### src/rtl/ena_burst_gen.sv
// Enable-line burst train generator: high bursts shrinking by one cycle from
// start_len down to min_len, separated by programmable low gaps.
module ena_burst_gen #(
  parameter int LEN_W = 4,
  parameter int GAP_W = 3
) (
  input  logic             clk,
  input  logic             rst,
  input  logic             start,
  input  logic             abort,
  input  logic [LEN_W-1:0] start_len,
  input  logic [LEN_W-1:0] min_len,
  input  logic [GAP_W-1:0] gap_len,
  output logic             ena,
  output logic             busy,
  output logic             done,
  output logic [LEN_W-1:0] cur_len,
  output logic [LEN_W-1:0] burst_cnt
);

  typedef enum logic [1:0] {IDLE, HIGH, LOW, FIN} state_t;

  state_t           state_q, state_d;
  logic [LEN_W-1:0] min_q, hcnt_q, len_q, bcnt_q;
  logic [GAP_W-1:0] gap_q, gcnt_q;
  logic             ena_q, busy_q, done_q;
  logic             ena_d, busy_d, done_d;

  logic [LEN_W-1:0] eff_min;
  logic [GAP_W-1:0] eff_gap;
  logic             take, len_ok, high_last, gap_last, at_min;

  always_comb begin
    eff_min   = (min_len == '0) ? LEN_W'(1) : min_len;
    eff_gap   = (gap_len == '0) ? GAP_W'(1) : gap_len;
    take      = start && !abort;
    len_ok    = (start_len >= eff_min);
    high_last = (hcnt_q == LEN_W'(1));
    gap_last  = (gcnt_q == GAP_W'(1));
    at_min    = (len_q == min_q);
  end

  always_ff @(posedge clk or posedge rst) begin
    if (rst) state_q <= IDLE;
    else     state_q <= state_d;
  end

  always_comb begin
    state_d = state_q;
    unique case (state_q)
      IDLE: if (take) state_d = len_ok ? HIGH : FIN;
      HIGH: begin
        if (abort)          state_d = IDLE;
        else if (high_last) state_d = at_min ? FIN : LOW;
      end
      LOW: begin
        if (abort)         state_d = IDLE;
        else if (gap_last) state_d = HIGH;
      end
      FIN: state_d = IDLE;
    endcase
  end

  // Outputs are registered from the current state, so they trail the state by
  // one cycle; abort is folded in so the line drops on the edge that sees it.
  always_comb begin
    ena_d  = (state_q == HIGH) && !abort;
    busy_d = (state_q == FIN) || (((state_q == HIGH) || (state_q == LOW)) && !abort);
    done_d = (state_q == FIN);
  end

  always_ff @(posedge clk or posedge rst) begin
    if (rst) begin
      ena_q  <= 1'b0;
      busy_q <= 1'b0;
      done_q <= 1'b0;
    end else begin
      ena_q  <= ena_d;
      busy_q <= busy_d;
      done_q <= done_d;
    end
  end

  always_ff @(posedge clk or posedge rst) begin
    if (rst) begin
      min_q  <= '0;
      gap_q  <= '0;
      len_q  <= '0;
      bcnt_q <= '0;
      hcnt_q <= '0;
      gcnt_q <= '0;
    end else begin
      unique case (state_q)
        IDLE: if (take) begin
          min_q <= eff_min;
          gap_q <= eff_gap;
          if (len_ok) begin
            len_q  <= start_len;
            hcnt_q <= start_len;
            bcnt_q <= LEN_W'(1);
          end else begin
            len_q  <= '0;
            bcnt_q <= '0;
          end
        end
        HIGH: if (!abort) begin
          if (high_last) gcnt_q <= gap_q;
          else           hcnt_q <= hcnt_q - LEN_W'(1);
        end
        LOW: if (!abort) begin
          if (gap_last) begin
            len_q  <= len_q - LEN_W'(1);
            hcnt_q <= len_q - LEN_W'(1);
            bcnt_q <= bcnt_q + LEN_W'(1);
          end else begin
            gcnt_q <= gcnt_q - GAP_W'(1);
          end
        end
        FIN: ;
      endcase
    end
  end

  assign ena       = ena_q;
  assign busy      = busy_q;
  assign done      = done_q;
  assign cur_len   = len_q;
  assign burst_cnt = bcnt_q;

endmodule

### config.mk
export PLATFORM = asap7
export DESIGN_NAME = ena_burst_gen
export DESIGN_NICKNAME = d
export VERILOG_FILES = /design/src/rtl/ena_burst_gen.sv
export SDC_FILE = /design/constraint.sdc
export NUM_CORES = 1
export LEC_CHECK = 0
export BUFFER_PORTS_ARGS = -buffer_cell BUFx3_ASAP7_75t_R
export CAP_MARGIN = 20
export CORE_MARGIN = 1
export CORE_UTILIZATION = 60
export CORNER = TC
export CTS_BUF_LIST = BUFx4_ASAP7_75t_R
export CTS_CLUSTER_SIZE = 24
export DETAILED_ROUTE_END_ITERATION = 8
export PLACE_DENSITY = 0.88
export SYNTH_ARGS = -nofsm -noshare
export SYNTH_HDL_FRONTEND = slang
export SYNTH_SLANG_ARGS = --single-unit
### constraint.sdc
# times in ps, capacitances in fF
create_clock -name clk -period 320 [get_ports clk]
set_input_delay 32 -clock clk [delete_from_list [all_inputs] [get_ports clk]]
set_output_delay 32 -clock clk [all_outputs]
set_load 3 [all_outputs]
==> results.md, run 1 <==
- Outcome: finished, final reports clean
- DIE AREA: 73.3 um^2
- Worst Hold Class: primary input to register
- Antenna Nets Post-Route: 0
- Gr usage total: 7.77%
- Synth top area share: roughly 40%
- Ports: 26
- Fin crit period: ~290 ps
- Final setup viols: 0
- Final Power: 0.473 mW
- Share of cells above drive strength 1: between 30% and 40%
- Max Cap Viol: 0
- Routed length on M2: 157 um
- Period Utilization, post-route: 90.7%
- Hold Crit Depth: 3
- CP arrival: 342 ps
- Max-slew violations: 0
- R2R setup slack: 30 ps
- Antenna cells: 0
- Area grow syn2layout: 18.9%
- Crit path max fanout: 8
- Pre-antenna DRT Iters: 3
- Adder-Cell Fraction of Synth Area: less than 1%
- Seq. cell area: 10.2 um^2
- Via count: around 1900
- Vias in the first global route: 1732
- Area share of xor/xnor cells in the synthesized design: approximately 4.3%
- Average cell area after synthesis: 0.135 um^2
- Num rows: 24
- Startpoint type of the worst setup path: register
- Syn Inst Count: between 150 and 200
- Clk sinks: 27
- Skew-Pair Late Insertion Delay: 55 ps
- Layout Skew: around 3.4 ps
- Worst R2R End: cur_len[1]$_DFFE_PP0P_
- Simple logic cell fraction of the synthesized area: about 18%
- WL/cell: 1.53 um
- # fillers: 231
- Asr flop ratio synth: 100%
- Die Y: 8.56 um
- VDD IR-drop max: 3.15 mV
- Clock slew at reported path FFs: 27 ps
- Post-Syn Area: 25.8 um^2
- CTS Buf Count: 3
- # Post-CTS Setup Buffers: 0
- Leakage: around 21 nW
- First-pass GRT wire length: about 750 um
- Util after Layout: 72.5%
- Hold wc startpoint: abort
- RR Startpoint: state_q[0]$_DFFE_PP0P_
- Yosys warns: 1
- Critical path type: register to register
- Largest family of logic cells by synthesized area: compound AO/OA/AOI/OAI gates
- GPL Wtd Cong: 0.510
- M3 WL: 231 um
- Largest net degree at the start of global routing: 28
- H-tree depth: 1
- Nets: 263
- Relative slew slack: 29.5%
- Power per cell area: 15400 mW/mm^2
- Vias per cell: 6.46
- WHS Endpoint: state_q[0]$_DFFE_PP0P_
- Top post-synthesis cells by area: DFFASRHQNx1, AO21x1, OA21x2
- Dominant synthesized flop cell: DFFASRHQNx1
- Detail Placement HPWL: about 350 um
- PortBufs: 25
- Worst-Margin Slew: 226 ps
- Synth area leader: DFFASRHQNx1
- Setup TNS: 0 ps
- Clock tree buffer depth: 2
- Initial core utilization: 61.0%
- RSZ-0062 raised after global routing: no
- Synthesis-stage register bit count: 27
- M4 wire len: about 45 um
- Final hold slack: 7.34 ps
- Worst Path Required: between 300 and 400 ps
- Post_cts resized: 0
- GRT Residual Overflow: 0
- R2R depth: 6
- Fmax: 3440 MHz
- Final WL: 451 um
- Initial DRC count: 75
- Multi-input logic area: 13.2 um^2
- DIE WIDTH: 8.56 um
- Remaining DRCs: 0
- Netlist cell types: 32
- Fin. Hold Viols: 0
- CTS root buf: BUFx4
- Core Footprint: 42.3 um^2
- CTS tree: built
- Setup crit end kind: register
- Post-synthesis compound-gate area fraction: 28.5%
- Post-synthesis sequential area ratio: 39.6%
-- power by group --
part,switching [mW],internal [mW]
Sequential,0.0441,0.140
Clock,0.0294,0.0180
Combinational,0.108,0.134
-- kinds of logic (layout without fill, tap and decap cells) --
logic type | Yosys count | count (layout)
other | 1 | 27
AOI/OAI and AO/OA | 66 | 66
and+or+nand+nor | 51 | 51
DFF | 27 | 27
xor gates and xnor gates | 7 | 7
adders and majority gates | 1 | 1
buffers and inverters | 38 | 68
-- placed cells by master (no fill, tap or decap), drive strengths merged, types with 9 or more instances in the layout --
cell type  synthesis  routed
BUF                9      38
NAND2             10      10
AOI21              9       9
INV               29      30
DFFASRHQN         27      27
TIEHI              1      27
AND2               9       9
AO21              22      22
OA21              13      13
-- final cells by class --
class | count | area share [%]
Timing Repair Buffer | 35 | 9.78
Tap cell | 48 | 4.56
Multi-Input combinational cell | 125 | 42.9
Tie cell | 27 | 3.85
Inverter | 29 | 4.42
Sequential cell | 27 | 33.3
Clock inverter | 1 | 0.190
Clock buffer | 3 | 0.997
-- flip-flops by register name, summed over array words and instances, names as in the netlist --
signal	flops
busy	1
ena	1
cur_len	4
min_q	4
state_q	2
gap_q	3
hcnt_q	4
done	1
burst_cnt	4
gcnt_q	3
-- Yosys cell counts, drive strengths merged, types with 6 or more instances --
| library cell | n |
|---|---|
| INV | 29 |
| AND3 | 8 |
| NAND2 | 10 |
| OR3 | 6 |
| AND2 | 9 |
| DFFASRHQN | 27 |
| BUF | 9 |
| AOI21 | 9 |
| NOR2 | 8 |
| OA21 | 13 |
| AO21 | 22 |
| OA211 | 6 |
-- critical path, cell delays in order (launching register included) --
cell and delay [ps]:
DFFASRHQNx1 80, OA211x2 55, OR3x1 43, BUFx3 32, AO21x1 25, AO32x1 29, AO21x1 22
-- timing repair --
item | in CTS | in global routing
setup endpoints to repair | 0 | 0
hold buffers | 4 | 0
hold endpoints to repair | 4 | 0
-- metrics by stage --
stage                     instance area [um^2]  std cells  setup slack, ps
after floorplan                           27.0        217             39.4
after global routing                      30.7        295             27.2
final                                     30.7        295             29.7
after global placement                    30.0        287             38.2
after detailed placement                  30.0        287             34.5
after CTS                                 30.7        295             30.5
-- metal layers --
metal  global-route usage (%)  up-vias  part of all wire, %
M1                          -      738                    -
M2                       17.3     1046                   35
M3                       15.7      105                   51
M4                       1.59       18                   10
M5                       3.16        0                  3.8
M6                          0        0                    0
M7                          0        -                    0
-- worst max path at each step --
stage / slack, ps / end / from / cells after the start
2_1_floorplan: 39 / burst_cnt[2]$_DFFE_PP0P_ / state_q[1]$_DFFE_PP0P_ / 8
3_3_place_gp: 38 / cur_len[1]$_DFFE_PP0P_ / state_q[0]$_DFFE_PP0P_ / 6
3_5_place_dp: 34 / cur_len[1]$_DFFE_PP0P_ / state_q[0]$_DFFE_PP0P_ / 6
4_1_cts: 31 / cur_len[1]$_DFFE_PP0P_ / state_q[0]$_DFFE_PP0P_ / 6
5_1_grt: 27 / burst_cnt[1]$_DFFE_PP0P_ / state_q[0]$_DFFE_PP0P_ / 6
6_report: 30 / cur_len[1]$_DFFE_PP0P_ / state_q[0]$_DFFE_PP0P_ / 6
Power figures use the tool's default switching activity.
==> run 2, diff against run 1 <==
==> constraint.sdc (replaced) <==
# times in ps, capacitances in fF
create_clock -name clk -period 320 [get_ports clk]
set_input_delay 16 -clock clk [delete_from_list [all_inputs] [get_ports clk]]
set_output_delay 16 -clock clk [all_outputs]
set_load 3 [all_outputs]
==> run 2 against run 1 <==
- via count grew 0.73%
- core utilization grew 1.4 points
- worst hold slack lost 6.7 ps
- fmax is essentially flat
- critical endpoint unchanged
==> results.md, run 2 (synthesized netlist as in run 1, its figures left out) <==
- Pre-antenna DRT Iters: 3 (unchanged)
- Nets: 271 (+3.0%)
- Setup crit end kind: register
- Vias in the first global route: 1768 (+2.1%)
- CTS Buf Count: 3 (unchanged)
- GRT Residual Overflow: 0 (unchanged)
- Area grow syn2layout: 21.2%
- Relative slew slack: 29.7% (+0.21 points)
- Commonest non-fill, non-tap cell in the layout: BUFx3
- Crit path cell chain: OA211x2, OR3x1, BUFx3, AO21x1, AO32x1, AO21x1
- Power per cell area: 15200 mW/mm^2 (-1.5%)
- Ports: 26 (unchanged)
- CTS Hold Buffers Added: 12 (+8)
- Clock slew at reported path FFs: 27 ps (about the same)
- H-tree depth: 1 (unchanged)
- Core Footprint: 42.3 um^2 (unchanged)
- WL/cell: 1.51 um (-1.1%)
- Critical path type: register to register
- Outcome: finished, final reports clean
- Num rows: 24 (unchanged)
- Startpoint type of the worst setup path: register
- Antenna cells: 0 (unchanged)
- Remaining DRCs: 0 (unchanged)
- Util after Layout: 73.9% (+1.4 points)
- Antenna Nets Post-Route: 0 (unchanged)
- Detail Placement HPWL: 354 um (unchanged)
- Period Utilization, post-route: 90.7% (about the same)
- Final hold slack: 0.611 ps (-6.73 ps)
- CTS tree: built
- RSZ-0062 raised after global routing: no
- Post_cts resized: 0 (unchanged)
- First-pass GRT wire length: 768 um (+2.3%)
- Clock tree buffer depth: 2 (unchanged)
- Seq. cell area: 10.2 um^2 (unchanged)
- Crit path max fanout: 8 (unchanged)
- Clk sinks: 27 (unchanged)
- Setup TNS: 0 ps (unchanged)
- Gr usage total: 7.91% (+0.15 points)
- Largest net degree at the start of global routing: 28 (unchanged)
- Worst Hold Class: primary input to register
- # Post-CTS Setup Buffers: 0 (unchanged)
- Multi-input logic area: 13.2 um^2 (unchanged)
- Slowest stage delay, CP: 80 ps (about the same)
- Share of cells above drive strength 1: 37.6% (+2.0 points)
- Fin crit period: 290 ps (-0.0802 ps)
- Final WL: 458 um (+1.6%)
- DIE AREA: 73.3 um^2 (unchanged)
- Fin. Hold Viols: 0 (unchanged)
- # fillers: 225 (-2.6%)
- Die Y: 8.56 um (unchanged)
- Initial core utilization: 61.0% (unchanged)
- CP arrival: 342 ps (about the same)
- PortBufs: 25 (unchanged)
- CP Buf/Inv Count: 1 (unchanged)
- Crit path top cell by count: AO21x1
- VDD IR-drop max: 3.16 mV (+0.53%)
- Worst Path Required: 372 ps (about the same)
- GPL Wtd Cong: 0.510 (unchanged)
- CTS root buf: BUFx4
- Max Cap Viol: 0 (unchanged)
- Final setup viols: 0 (unchanged)
- Worst-Margin Slew: 225 ps (-0.679 ps)
- Via count: 1921 (+0.73%)
- Max-slew violations: 0 (unchanged)
- Leakage: 21.9 nW (+2.6%)
- Vias per cell: 6.34 (-1.9%)
- Skew-Pair Late Insertion Delay: 55 ps (about the same)
- Layout Skew: 3.55 ps (+0.106 ps)
- Kind of cell adding the most delay to the critical path: compound AO/OA/AOI/OAI gates
- Initial DRC count: 71 (-5.3%)
- Fmax: 3450 MHz (about the same)
- Critical-path top delay cell: DFFASRHQNx1
- DIE WIDTH: 8.56 um (unchanged)
- Most frequent cells in the layout: BUFx3, INVx1, DFFASRHQNx1, TIEHIx1, AO21x1
[run 2: cell type report]
class | instances | share of cell area, %
tie | 27 | 3.77
clock inverter | 1 | 0.186
timing repair buffer | 43 | 11.5
clock buffer | 3 | 0.979
inverter | 29 | 4.33
tap | 48 | 4.47
sequential | 27 | 32.7
multi-input combinational | 125 | 42.1
[run 2: worst register-to-register path: stages, from the launching register on]
cell,delay [ps]
DFFASRHQNx1,80
OA211x2,56
OR3x1,43
BUFx3,32
AO21x1,26
AO32x1,30
AO21x1,22
[run 2: routing by layer]
metal	vias up	wire (um)	GRT usage (%)	share of wire, %
M4	17	40	1.43	8.7
M2	1054	164	17.6	36
M3	96	236	16.2	52
M6	0	0	0	0
M7	-	0	0	0
M1	754	-	-	-
M5	0	16	3.16	3.5
[run 2: path summary, 6_finish.rpt]
check,end,cells past startpoint,startpoint,slack [ps]
worst max-delay path,cur_len[1]$_DFFE_PP0P_,6,state_q[0]$_DFFE_PP0P_,30
min in group asynchronous,ena$_DFF_PP0_,2,rst,13
worst max register to register,cur_len[1]$_DFFE_PP0P_,6,state_q[0]$_DFFE_PP0P_,30
worst min register to register,min_q[0]$_DFFE_PP0P_,1,min_q[0]$_DFFE_PP0P_,61
worst min-delay path,min_q[0]$_DFFE_PP0P_,4,min_len[0],0.6
max in group asynchronous,min_q[0]$_DFFE_PP0P_,2,rst,272
[run 2: where the power goes]
part | switching, mW | internal, mW
Clock | 0.0297 | 0.0180
Sequential | 0.0443 | 0.140
Combinational | 0.108 | 0.135
Total | 0.182 | 0.293
[run 2: per-stage QoR]
step	std cells	setup WS [ps]	area [um^2]	total power, mW
after floorplan	217	39.4	27.0	0.390
after global placement	287	38.2	30.0	0.424
after detailed placement	287	34.5	30.0	0.427
after CTS	303	30.5	31.3	0.476
after global routing	303	27.2	31.3	0.493
final	303	29.8	31.3	0.475
==> run 3, diff against run 2 <==
CORE_UTILIZATION = 43   (was 60)
PLACE_DENSITY = 0.68   (was 0.88)
==> run 3 against run 2 <==
- routed wire length is 6.6% higher
- via count is 0.83% higher
- total power is 1.5% higher
- worst hold slack worse by 0.13 ps
- cell area is 0.84% higher
- first-iteration DRC count is 13% higher
- clock skew is 0.28 ps lower
- critical path type unchanged
- critical endpoint is now burst_cnt[3]$_DFFE_PP0P_
- largest power group unchanged
==> results.md, run 3 (synthesized netlist as in run 1, its figures left out) <==
- Fin. Hold Viols: 0 (unchanged)
- Remaining DRCs: 0 (unchanged)
- Share of cells above drive strength 1: 37.4% (-0.25 points)
- Crit path max fanout: 15 (+7)
- Area grow syn2layout: 22.2%
- RSZ-0062 raised after global routing: no
- DIE WIDTH: 9.75 um (+14%)
- Num rows: 28 (+17%)
- Gr usage total: 6.55% (-1.4 points)
- Setup crit end kind: register
- Critical path type: register to register
- First-pass GRT wire length: 808 um (+5.2%)
- GRT Residual Overflow: 0 (unchanged)
- Leakage: 22.1 nW (+0.81%)
- Setup TNS: 0 ps (unchanged)
- Max-slew violations: 0 (unchanged)
- Final setup viols: 0 (unchanged)
- Nets: 270 (-0.37%)
- Ports: 26 (unchanged)
- WL/cell: 1.57 um (+4.1%)
- Clock slew at reported path FFs: 28 ps (about the same)
- Skew-Pair Late Insertion Delay: 55 ps (about the same)
- Via count: 1937 (+0.83%)
- Layout Skew: 3.27 ps (-0.284 ps)
- Period Utilization, post-route: 92.8% (+2.1 points)
- Die Y: 9.75 um (+14%)
- DIE AREA: 95.0 um^2 (+30%)
- Outcome: finished, final reports clean
- Core Footprint: 58.4 um^2 (+38%)
- Power per cell area: 15300 mW/mm^2 (+0.69%)
- GR peak layer: M3
- Startpoint type of the worst setup path: register
- Max Cap Viol: 0 (unchanged)
- GPL Wtd Cong: 0.501 (-1.7%)
- Most frequent cells in the layout: BUFx3, INVx1, DFFASRHQNx1, TIEHIx1, AO21x1
- H-tree depth: 1 (unchanged)
- Antenna cells: 0 (unchanged)
- Fin crit period: 297 ps (+6.77 ps)
- CTS tree: built
- Clk sinks: 27 (unchanged)
- Final WL: 488 um (+6.6%)
- Worst Path Required: 359 ps (-13 ps)
- CTS root buf: BUFx4
- M3 usage: 14.0% (-2.2 points)
- Commonest non-fill, non-tap cell in the layout: BUFx3
- Vias in the first global route: 1822 (+3.1%)
- CTS Buf Count: 3 (unchanged)
- Final non-filler cell total: 310 (+2.3%)
- Initial core utilization: 44.2% (-17 points)
- Relative slew slack: 26.6% (-3.1 points)
- Worst-Margin Slew: 235 ps (+9.91 ps)
- Post_cts resized: 0 (unchanged)
- Detail Placement HPWL: 373 um (+5.2%)
- CP arrival: 336 ps (-6 ps)
- GR Layer Usage M2: 13.7% (-3.9 points)
- PortBufs: 25 (unchanged)
- M4 layer usage reported by global route: 1.48% (+0.050 points)
- Fmax: 3370 MHz (-2.3%)
- Vias per cell: 6.25 (-1.4%)
- Clock tree buffer depth: 2 (unchanged)
- Largest net degree at the start of global routing: 28 (unchanged)
- Worst Hold Class: primary input to register
- Pre-antenna DRT Iters: 2 (-1)
- Antenna Nets Post-Route: 0 (unchanged)
- Initial DRC count: 80 (+13%)
- VDD IR-drop max: 2.64 mV (-17%)
- Dpl cells: 295 (+2.8%)
[run 3: path summary, 6_finish.rpt]
path	startpoint	cells past startpoint	slack (ps)	to
setup / recovery	state_q[1]$_DFFE_PP0P_	6	23	burst_cnt[3]$_DFFE_PP0P_
hold / removal	min_len[0]	4	0.5	min_q[0]$_DFFE_PP0P_
max in group asynchronous	rst	2	266	gap_q[1]$_DFFE_PP0P_
setup reg to reg	state_q[1]$_DFFE_PP0P_	6	23	burst_cnt[3]$_DFFE_PP0P_
min in group asynchronous	rst	2	14	ena$_DFF_PP0_
hold reg to reg	min_q[0]$_DFFE_PP0P_	1	61	min_q[0]$_DFFE_PP0P_
[run 3: final cells by class]
cell class | count | area (um^2)
well taps | 56 | 1.63
inverters | 29 | 1.36
repair buffers | 42 | 3.57
multi-input cells | 125 | 13.2
fillers | 346 | 26.8
clock buffers | 4 | 0.408
tie cells | 27 | 1.18
flip-flops and latches | 27 | 10.2
[run 3: critical path, stage by stage, from the launching register on]
cell and delay (ps):
DFFASRHQNx1 78, BUFx6f 35, AO21x1 34, OR3x1 49, OR5x1 55, AOI21x1 13, AO21x1 17
[run 3: per-layer routing]
layer / wire, um / part of all wire, %
M3: 252 / 52
M6: 0 / 0
M5: 18 / 3.7
M4: 36 / 7.4
M2: 179 / 37
M7: 0 / 0
[run 3: through the flow]
step	total power, mW	hold WS [ps]	util [%]	area [um^2]	setup WS (ps)
after global placement	0.428	38.5	52.0	30.3	31.7
final	0.482	0.484	54.0	31.6	23.0
after CTS	0.484	0.279	54.0	31.6	24.7
after global routing	0.500	0.966	54.0	31.6	16.2
after floorplan	0.390	12.2	-	27.0	39.4
after detailed placement	0.430	38.7	52.0	30.3	27.0
[run 3: report_power, final]
| group | switching [mW] | total (mW) | internal [mW] |
|---|---|---|---|
| combinational | 0.110 | 0.245 | 0.136 |
| clock | 0.0299 | 0.0526 | 0.0227 |
| sequential | 0.0443 | 0.185 | 0.140 |
[run 3: repair_timing]
item	in CTS	in global routing
setup buffers	0	0
hold endpoints to repair	9	0
hold buffers	11	0
